## src/rtl/lwe_decrypt_seq.sv

```systemverilog
// Sequential LWE decryption core: streams key/ciphertext beats, accumulates the
// dot product mod 2^CIPHERTEXT_WIDTH and maps it to a plaintext on the last beat.
module lwe_decrypt_seq #(
  parameter int unsigned PLAINTEXT_WIDTH  = 6,
  parameter int unsigned CIPHERTEXT_WIDTH = 10,
  parameter int unsigned DIMENSION        = 1,
  parameter int unsigned LANES            = 1,
  parameter int unsigned ROUND_MODE       = 1
) (
  input  logic                                clk,
  input  logic                                rst_n,
  input  logic                                in_valid,
  output logic                                in_ready,
  input  logic [LANES*CIPHERTEXT_WIDTH-1:0]   in_sk,
  input  logic [LANES*CIPHERTEXT_WIDTH-1:0]   in_ct,
  input  logic                                in_last,
  output logic                                out_valid,
  input  logic                                out_ready,
  output logic [PLAINTEXT_WIDTH-1:0]          out_result,
  output logic                                out_error
);

  localparam int unsigned CW     = CIPHERTEXT_WIDTH;
  localparam int unsigned PW     = PLAINTEXT_WIDTH;
  localparam int unsigned PROD_W = 2 * CW;
  localparam int unsigned BEATS  = (DIMENSION + 1) / LANES;
  localparam int unsigned BW     = (BEATS > 1) ? $clog2(BEATS) : 1;
  localparam logic [CW-1:0] HALF = CW'(1) << (CW - PW - 1);

  typedef enum logic {ACC, OUT} state_t;

  state_t          state;
  logic [CW-1:0]   acc;
  logic [BW-1:0]   beat_cnt;

  logic [CW-1:0]     acc_next;
  logic [CW-1:0]     sk_k;
  logic [CW-1:0]     ct_k;
  logic [PROD_W-1:0] prod;
  logic [CW-1:0]     rounded;
  logic [PW-1:0]     result_c;
  logic              last_beat;
  logic              vec_end;
  logic              beat_fire;

  // Multiply-accumulate across lanes; only the low CW bits of each product matter mod 2^CW.
  always_comb begin
    acc_next = acc;
    sk_k     = '0;
    ct_k     = '0;
    prod     = '0;
    for (int k = 0; k < int'(LANES); k++) begin
      sk_k     = in_sk[k*CW +: CW];
      ct_k     = in_ct[k*CW +: CW];
      prod     = PROD_W'(sk_k) * PROD_W'(ct_k);
      acc_next = acc_next + prod[CW-1:0];
    end
  end

  // Round-to-nearest wraps naturally: values just below 2^CW round up to plaintext 0.
  always_comb begin
    rounded = acc_next + HALF;
    if (ROUND_MODE != 0) begin
      result_c = PW'(rounded >> (CW - PW));
    end else begin
      result_c = PW'(acc_next);
    end
  end

  assign last_beat = (beat_cnt == BW'(BEATS - 1));
  assign vec_end   = in_last || last_beat;
  assign beat_fire = in_valid && in_ready;

  always_ff @(posedge clk) begin
    if (!rst_n) begin
      state      <= ACC;
      acc        <= '0;
      beat_cnt   <= '0;
      in_ready   <= 1'b0;
      out_valid  <= 1'b0;
      out_result <= '0;
      out_error  <= 1'b0;
    end else begin
      case (state)
        ACC: begin
          in_ready <= 1'b1;
          if (beat_fire) begin
            if (vec_end) begin
              state      <= OUT;
              in_ready   <= 1'b0;
              out_valid  <= 1'b1;
              out_result <= result_c;
              // Framing error: in_last early, or missing on the final beat.
              out_error  <= in_last ^ last_beat;
              acc        <= '0;
              beat_cnt   <= '0;
            end else begin
              acc      <= acc_next;
              beat_cnt <= beat_cnt + BW'(1);
            end
          end
        end
        OUT: begin
          if (out_ready) begin
            state     <= ACC;
            out_valid <= 1'b0;
            in_ready  <= 1'b1;
          end
        end
      endcase
    end
  end

endmodule

```

## config.mk

```make
export PLATFORM = asap7
export DESIGN_NAME = lwe_decrypt_seq
export DESIGN_NICKNAME = d
export VERILOG_FILES = /design/src/rtl/lwe_decrypt_seq.sv
export SDC_FILE = /design/constraint.sdc
export NUM_CORES = 1
export LEC_CHECK = 0
export ABC_AREA = 1
export CAP_MARGIN = 20
export CORE_ASPECT_RATIO = 0.5
export CORE_MARGIN = 1
export CORE_UTILIZATION = 60
export CORNER = TC
export DETAILED_ROUTE_END_ITERATION = 6
export DONT_BUFFER_PORTS = 1
export PLACE_DENSITY = 0.78
export SYNTH_ARGS = -nofsm -noshare
export SYNTH_HDL_FRONTEND = slang
export SYNTH_SLANG_ARGS = --single-unit
```

## constraint.sdc

```tcl
# times in ps, capacitances in fF
create_clock -name clk -period 1970 [get_ports clk]
set_clock_uncertainty 20 [all_clocks]
set_input_delay 394 -clock clk [delete_from_list [all_inputs] [get_ports clk]]
set_output_delay 394 -clock clk [all_outputs]
set_load 10 [all_outputs]
```

==> flow_metrics.py, run 1 <==
metrics = {
    "cts": {
        "clockRootBuffer": "BUFx4",
        "clk_pin_slew_ps": 24,
        "postCtsSetupBuffers": 0,
        "clkSinkCount": 21,
        "numCtsBuffers": 3,
        "cts_max_level": 1,
        "clk-insertion-delay-late_ps": 53,
        "cts_resized": 0,
        "cts_tree": "built",
        "cts_buffer_depth": 2,
        "ctsHoldBuffers": 0,
    },
    "critical_path": {
        "crit_buf_inv": 2,
        "crit_family": "adder cells",
        "slowest_delay_ps": 130,
        "cp_slowest_cell": "FAx1",
        "crit_path_end_kind": "flop",
        "crit_type": "input port to flop",
        "crit_arrival_ps": 1109,
        "worstPathRequired_ps": 1991,
        "crit_chain": "NAND2x2 > XOR2x1 > XNOR2x2 > NAND2x2 > FAx1 > INVx1 > AOI21x1 > FAx1 > INVx1 > FAx1 > FAx1 > OA21x2 > AO21x1 > XOR2x2 > XOR2x2 > XOR2x2 > XOR2x2 > AOI21x1",
        "critPathLaunchType": "input port",
        "cp_max_fo": 10,
    },
    "timing": {
        "setup_viol": 0,
        "finalHoldViolations": 0,
        "finalSetupTns_ps": 0,
        "period_minus_slack_ps": 1088,
        "slew-limit-headroom_pct": 44.3,
        "clock.fmax_mhz": 919,
        "drv_slew": 0,
        "min_period_over_period_pct": 55.2,
        "worst_pin_slew_ps": 178,
        "rsz0062_at_grt": "false",
    },
    "power_and_ir_drop": {
        "vdd_drop_max_v": 0.00127,
        "leakage_nw": 33.5,
        "p_int_w": 0.0000568,
        "seqPwrFrac_pct": 15.8,
        "power.share.clock_pct": 8.9,
        "switchingPower_w": 0.0000423,
        "powerDensity_mw_per_mm2": 2230,
        "p_comb_share_pct": 75.4,
        "power_w": 0.0000991,
        "sw_frac_of_total_pct": 42.7,
    },
    "yosys": {
        "synth_xor_area_share_pct": 16.2,
        "async_flop_share_pct": 0,
        "netlist_top_cells_area": "DFFHQNx1 (14%), FAx1 (13%), XOR2x2 (13%)",
        "yosysMostFrequentCell": "INVx1",
        "synth.yosys.seq_area_share_pct": 14.0,
        "synth_commonest_cells": "INVx1 (62), AND2x2 (39), NAND2x1 (36)",
        "synth_area_per_cell_um2": 0.118,
        "synth_area_um2": 43.8,
        "synth_top_area_cell": "DFFHQNx1",
        "synth_comb_area_leader": "simple AND/OR/NAND/NOR gates",
        "yosysUniqueCellTypes": 31,
        "synthesis.yosys.warnings": 1,
        "ys.flop_type": "DFFHQNx1",
        "synth.net_count": 423,
        "synthCells": 370,
        "yosys.area_share.adder_pct": 14.2,
        "synth_largest_type_area_fraction_pct": 14.0,
        "synth_simple_gate_area_share_pct": 25.4,
        "ys_ff_latch": 21,
        "synth_compound_area_share_pct": 21.4,
    },
    "detailed_routing": {
        "routedWlPerCell_um": 1.80,
        "drc_errors": 0,
        "drtIter0Drc": 35,
        "routed_wl_um": 733,
        "drtAntennaViolNets": 0,
        "vias": 2814,
        "via_per_inst": 6.91,
        "drt-pass1-iter-count": 4,
    },
    "floorplan": {
        "die_area_um2": 113,
        "core_area_um2": 71.5,
        "die_w_um": 14.1,
        "ios": 34,
        "die_h_um": 8.04,
        "rows": 22,
        "start_util_pct": 61.2,
    },
    "layout": {
        "design_area_um2": 44.5,
        "drive_above_1_share_pct": 31.1,
        "fillers": 383,
        "multiInputGateArea_um2": 33.8,
        "seqCellArea_um2": 6.12,
        "fin_cells": 407,
        "syn_to_final_growth_pct": 1.50,
        "finalNetCount": 417,
        "diodes": 0,
    },
    "run_status": {
        "outcome": "complete, no violations",
    },
    "global_routing": {
        "grt_max_degree": 15,
        "overflow": 0,
        "grt_first_pass_wirelength_um": 1260,
        "grt_usage_pct": 8.38,
        "grt_pass1_vias": 2722,
    },
    "min_path": {
        "min_path_type": "flop to flop",
    },
    "job": {
        "cap_violations": 0,
    },
    "placed_design": {
        "dp_hpwl_um": 656,
        "place_inst": 403,
        "port_buffers": 0,
        "place_area_um2": 43.9,
        "gp_congestion": 0.610,
    },
}
==> cell usage in the layout (no fill, tap or decap), drive strengths merged, types with 7 or more instances in the layout <==
master	synthesis	routed
DFFHQN	21	21
INV	62	62
AND2	40	40
AOI21	25	25
OA21	8	8
AO21	8	8
AO22	8	8
OAI21	27	27
XNOR2	7	7
NOR2	20	20
XOR2	37	37
FA	28	28
NAND2	42	42
==> cell families after synthesis <==
family | Yosys count
DFF | 21
buffers and inverters | 73
xor gates and xnor gates | 44
adders and majority gates | 32
AOI/OAI and AO/OA | 82
and+or+nand+nor | 118
==> power by group through the flow <==
stage                     logic (W)  clock network [W]  registers (W)
final                     0.0000747         0.00000880      0.0000156
after detailed placement  0.0000751                  0      0.0000162
after floorplan           0.0000715                  0      0.0000161
after CTS                 0.0000752         0.00000896      0.0000156
after global placement    0.0000739                  0      0.0000162
after global routing      0.0000782         0.00000923      0.0000157
==> per-layer routing <==
metal / track usage, % / routed length [µm] / vias to the layer above
M1: - / - / 1075
M2: 21.1 / 293 / 1546
M3: 15.6 / 332 / 175
M4: 3.08 / 93 / 18
M5: 1.15 / 13 / 0
M6: 0 / 0 / 0
M7: 0 / 0 / -
==> stage by stage <==
step           hold WS [ps]  utilization (%)  setup slack (ps)
6_report               46.2             62.1               882
5_1_grt                49.2             62.1               857
4_1_cts                46.6             62.1               877
3_5_place_dp           46.7             61.4               823
3_3_place_gp           46.6             61.4               838
2_1_floorplan          44.5                -               912
==> cell type report <==
| type | count | area share, % |
|---|---|---|
| sequential | 21 | 13.8 |
| clock buffer | 4 | 1.15 |
| tap | 44 | 2.89 |
| inverter | 62 | 6.10 |
| multi-input combinational | 276 | 76.1 |
==> worst reg2reg max path: cells and delay by family, from the launching register on <==
| kind | cells | stage delay, ps |
|---|---|---|
| flops | 1 | 66 |
| fa+ha+maj | 4 | 289 |
| compound gates | 4 | 110 |
| xor+xnor | 4 | 125 |
| buf+inv | 2 | 84 |
==> sequential cells by signal, indices dropped and copies added (netlist names) <==
name / cells
acc: 10
beat_cnt: 1
in_ready: 1
out_error: 1
out_result: 6
out_valid: 1
state: 1
==> path summary, 6_finish.rpt <==
path	startpoint	to	slack (ps)	depth (start not counted)
worst max-delay path	in_sk[1]	out_result[5]	882	18
worst min-delay path	out_valid	out_valid	46	2
worst max register to register	acc[4]	out_result[5]	1266	14
worst min register to register	out_valid	out_valid	46	2
(Power assumes the default switching activity.)
==> inputs of run 2 (changes only) <==
clock period = 1094 ps   (was 1970 ps; I/O delays follow)
==> run 2 against run 1 <==
Compared with the run above: die area stayed put; register-to-register slack worse by 870 ps; flip-flop and latch count stayed put; final cell count stayed put; non-clock buffer count stayed put; sequential power is 81% higher; worst hold slack better by 0.71 ps; largest power group unchanged.
==> flow_metrics.py, run 2 (synthesis results as in run 1) <==
metrics = {
    "power_and_ir_drop": {
        "powerDensity_mw_per_mm2": 3940,
        "leakage_nw": 33.3,
        "vdd_drop_max_v": 0.00237,
        "power_w": 0.000175,
    },
    "timing": {
        "setup_viol": 0,
        "slew-limit-headroom_pct": 46.8,
        "finalHoldViolations": 0,
        "final.setup.worst_slack_ps": 192,
        "drv_slew": 0,
        "min_period_over_period_pct": 82.5,
        "worst_pin_slew_ps": 170,
        "period_minus_slack_ps": 902,
        "rsz0062_at_grt": "false",
        "clock.fmax_mhz": 1110,
        "finalSetupTns_ps": 0,
    },
    "detailed_routing": {
        "drt-pass1-iter-count": 4,
        "routed_wl_um": 726,
        "via_per_inst": 6.90,
        "vias": 2809,
        "drtAntennaViolNets": 0,
        "routedWlPerCell_um": 1.78,
        "drc_errors": 0,
        "drtIter0Drc": 39,
    },
    "layout": {
        "multiInputGateArea_um2": 33.8,
        "syn_to_final_growth_pct": 1.20,
        "largest_reg_flops": 10,
        "diodes": 0,
        "mostFrequentLayoutCells": "INVx1 (62), AND2x2 (39), NAND2x1 (36)",
        "fillers": 382,
        "reg_top3": "acc: 10 flops, out_result: 6 flops",
        "drive_above_1_share_pct": 31.1,
        "seqCellArea_um2": 6.12,
        "final_common_cell": "INVx1",
        "largest_register": "acc",
        "finalNetCount": 417,
    },
    "floorplan": {
        "die_w_um": 14.1,
        "rows": 22,
        "start_util_pct": 61.2,
        "ios": 34,
        "die_h_um": 8.04,
        "core_area_um2": 71.5,
        "die_area_um2": 113,
    },
    "cts": {
        "clk_pin_slew_ps": 23,
        "clk-insertion-delay-late_ps": 52,
        "cts_tree": "built",
        "numCtsBuffers": 3,
        "cts_buffer_depth": 2,
        "clkSinkCount": 21,
        "ctsHoldBuffers": 0,
        "cts_max_level": 1,
        "clockRootBuffer": "BUFx4",
        "postCtsSetupBuffers": 0,
        "cts_resized": 0,
    },
    "critical_path": {
        "crit_arrival_ps": 921,
        "crit_path_end_kind": "flop",
        "cp_max_fo": 10,
        "critPathLaunchType": "input port",
        "crit_type": "input port to flop",
        "worstPathRequired_ps": 1113,
    },
    "global_routing": {
        "grt_max_degree": 15,
        "grt_usage_pct": 8.29,
        "grt_first_pass_wirelength_um": 1250,
        "overflow": 0,
        "grt_pass1_vias": 2719,
    },
    "placed_design": {
        "gp_congestion": 0.628,
        "pre_cts_slack_ps": 126,
        "port_buffers": 0,
        "dp_hpwl_um": 659,
    },
    "run_status": {
        "outcome": "complete, no violations",
    },
    "job": {
        "cap_violations": 0,
    },
    "min_path": {
        "min_path_type": "flop to flop",
    },
}
[run 2: cell types whose count changed in the layout (fill, tap and decap cells not counted)]
cell | before | now
BUFx10 | 1 | 0
BUFx2 | 0 | 1
[run 2: worst paths after layout]
path             start   endpoint  slack, ps  cells after the start
max           in_sk[1]     acc[9]        192                     18
min          out_valid  out_valid         47                      2
max reg2reg     acc[4]     acc[9]        392                     14
min reg2reg  out_valid  out_valid         47                      2
[run 2: final cells by class]
type | count | share of cell area, %
Clock buffer | 4 | 0.855
Inverter | 62 | 6.12
Sequential cell | 21 | 13.8
Multi-Input combinational cell | 276 | 76.3
Tap cell | 44 | 2.89
[run 2: critical path, cell delays in order]
cell and delay, ps:
NAND2x2 14, XOR2x1 28, XNOR2x2 44, NAND2x2 17, FAx1 134, INVx1 70
AOI21x1 33, FAx1 81, INVx1 21, FAx1 34, FAx1 39, OA21x2 35
AO21x1 16, XOR2x2 28, XOR2x2 33, XOR2x2 28, OR3x1 29, AOI21x1 12
[run 2: report_power, final]
part	switching, W	leakage (nW)	internal (W)
Combinational	0.0000672	28.2	0.0000667
Clock	0.00000673	0.426	0.00000588
Sequential	0.00000143	4.65	0.0000267
Total	0.0000753	33.3	0.0000993
[run 2: metal layers]
metal | vias to the layer above | global-route usage [%] | wire length [µm]
M7 | - | 0 | 0
M6 | 0 | 0 | 0
M5 | 0 | 1.15 | 14
M4 | 12 | 2.27 | 84
M3 | 158 | 15.4 | 328
M2 | 1560 | 21.5 | 297
M1 | 1079 | - | -
[run 2: stage by stage]
step | hold slack (ps) | util [%] | area, µm² | std cells
after floorplan | 44.5 | - | 43.8 | 370
after global placement | 46.7 | 61.4 | 43.9 | 403
after detailed placement | 47.0 | 61.4 | 43.9 | 403
after CTS | 47.2 | 62.0 | 44.3 | 407
after global routing | 48.6 | 62.0 | 44.3 | 407
final | 46.9 | 62.0 | 44.3 | 407
==> inputs of run 3 (changes only) <==
CORE_UTILIZATION = 58   (was 60)
PLACE_DENSITY = 0.79   (was 0.78)
clock period = 798 ps   (was 1094 ps; I/O delays follow)
==> run 3 against run 2 <==
Compared with the run above: first-iteration DRC count did not move; global-route usage rose by 0.16 points; core utilization rose by 0.65 points; worst setup slack got worse by 160 ps; sequential share of layout area fell by 0.38 points; clock power rose by 73%; combinational power rose by 43%; power rose by 44%; count of clock-buffer cells in the layout did not move; critical path depth fell by 1.
==> flow_metrics.py, run 3 (synthesis results as in run 1) <==
metrics = {
    "power_and_ir_drop": {
        "switchingPower_w": 0.000106,
        "sw_frac_of_total_pct": 42.1,
        "p_comb_share_pct": 75.9,
        "p_int_w": 0.000145,
        "power.share.clock_pct": 8.7,
        "leakage_nw": 35.2,
        "powerDensity_mw_per_mm2": 5510,
        "vdd_drop_max_v": 0.00304,
        "seqPwrFrac_pct": 15.4,
    },
    "floorplan": {
        "die_w_um": 14.3,
        "start_util_pct": 60.2,
        "ios": 34,
        "die_h_um": 8.15,
        "core_area_um2": 72.8,
        "rows": 22,
        "die_area_um2": 116,
    },
    "global_routing": {
        "overflow": 0,
        "grt_max_degree": 15,
        "grt_usage_pct": 8.45,
        "grt_pass1_vias": 2767,
        "grt_first_pass_wirelength_um": 1290,
    },
    "detailed_routing": {
        "drc_errors": 0,
        "via_per_inst": 6.84,
        "drtIter0Drc": 39,
        "vias": 2868,
        "routedWlPerCell_um": 1.80,
        "drt-pass1-iter-count": 4,
        "routed_wl_um": 755,
        "drtAntennaViolNets": 0,
    },
    "critical_path": {
        "slowest_delay_ps": 120,
        "crit_type": "input port to flop",
        "crit_chain": "NAND2x2 > XNOR2x2 > NOR2x2 > NOR2x1 > OR2x2 > FAx1 > INVx1 > FAx1 > FAx1 > FAx1 > OA21x2 > AO21x1 > XOR2x2 > XOR2x2 > XOR2x2 > OR3x1 > AOI21x1",
        "cpMostUsedCell": "FAx1",
        "critPathLaunchType": "input port",
        "crit_buf_inv": 1,
        "r2r_slack_ps": 192,
        "crit_arrival_ps": 781,
        "worstPathRequired_ps": 818,
        "cp_max_fo": 10,
        "crit_path_end_kind": "flop",
        "cp_slowest_cell": "FAx1",
        "crit_family": "adder cells",
    },
    "layout": {
        "fin_util_pct": 62.6,
        "final_common_cell": "INVx1",
        "reg_top3": "acc: 10 flops, out_result: 6 flops",
        "fillers": 416,
        "mostFrequentLayoutCells": "INVx1 (60), AND2x2 (39), NAND2x1 (36)",
        "finalNetCount": 429,
        "design_area_um2": 45.6,
        "largest_register": "acc",
        "seqCellArea_um2": 6.12,
        "diodes": 0,
        "syn_to_final_growth_pct": 4.10,
        "drive_above_1_share_pct": 34.1,
        "multiInputGateArea_um2": 33.9,
        "largest_reg_flops": 10,
    },
    "cts": {
        "postCtsSetupBuffers": 0,
        "cts_buffer_depth": 2,
        "clk-insertion-delay-late_ps": 53,
        "cts_max_level": 1,
        "cts_tree": "built",
        "clk_pin_slew_ps": 24,
        "numCtsBuffers": 3,
        "clkSinkCount": 21,
        "ctsHoldBuffers": 0,
        "cts_resized": 0,
        "clockRootBuffer": "BUFx4",
    },
    "timing": {
        "finalHoldViolations": 0,
        "worst_pin_slew_ps": 136,
        "period_minus_slack_ps": 761,
        "rsz0062_at_grt": "false",
        "setup_viol": 0,
        "slew-limit-headroom_pct": 57.6,
        "min_period_over_period_pct": 95.4,
        "drv_slew": 0,
        "clock.fmax_mhz": 1310,
        "finalSetupTns_ps": 0,
        "whs_ps": 47.7,
    },
    "run_status": {
        "outcome": "complete, no violations",
    },
    "placed_design": {
        "port_buffers": 0,
        "dp_hpwl_um": 682,
        "gp_congestion": 0.572,
        "place_area_um2": 45.1,
    },
    "min_path": {
        "min_path_type": "flop to flop",
    },
    "job": {
        "cap_violations": 0,
    },
}
[run 3: cell type report]
type                    instances  area share, %
clock buffers                   4           1.12
inverters                      62           6.01
multi-input cells             276           74.3
flip-flops and latches         21           13.4
well taps                      44           2.81
repair buffers                 12           2.30
[run 3: per-layer routing]
metal  GRT usage (%)  up-vias  wire length (µm)
M7                 0        -                 0
M6                 0        0                 0
M5              1.43        0                10
M4              2.37       10                77
M3              16.7      154               359
M2              20.3     1603               308
M1                 -     1101                 -
[run 3: path summary, 6_finish.rpt]
check / from / end / cells past startpoint
setup / recovery: in_sk[1] / acc[9] / 17
setup reg to reg: acc[6] / acc[9] / 12
hold / removal: out_result[5] / out_result[5] / 2
hold reg to reg: out_result[5] / out_result[5] / 2
[run 3: metrics by stage]
step | power (W) | instances | setup slack (ps)
6_report | 0.000251 | 419 | 36.8
5_1_grt | 0.000261 | 419 | 12.5
4_1_cts | 0.000252 | 419 | 34.2
3_5_place_dp | 0.000232 | 415 | -27.5
3_3_place_gp | 0.000229 | 415 | -13.0
2_1_floorplan | 0.000216 | 370 | -8.74
[run 3: power groups by stage]
| stage | registers, W | logic, W | clock network [W] |
|---|---|---|---|
| after global routing | 0.0000389 | 0.000199 | 0.0000230 |
| after global placement | 0.0000400 | 0.000188 | 0 |
| final | 0.0000387 | 0.000191 | 0.0000218 |
| after CTS | 0.0000387 | 0.000192 | 0.0000221 |
| after floorplan | 0.0000396 | 0.000177 | 0 |
| after detailed placement | 0.0000401 | 0.000192 | 0 |
[run 3: worst min-delay path: stages (launching register included)]
cell	delay (ps)
DFFHQNx1	55
AO21x1	22
AOI21x1	8
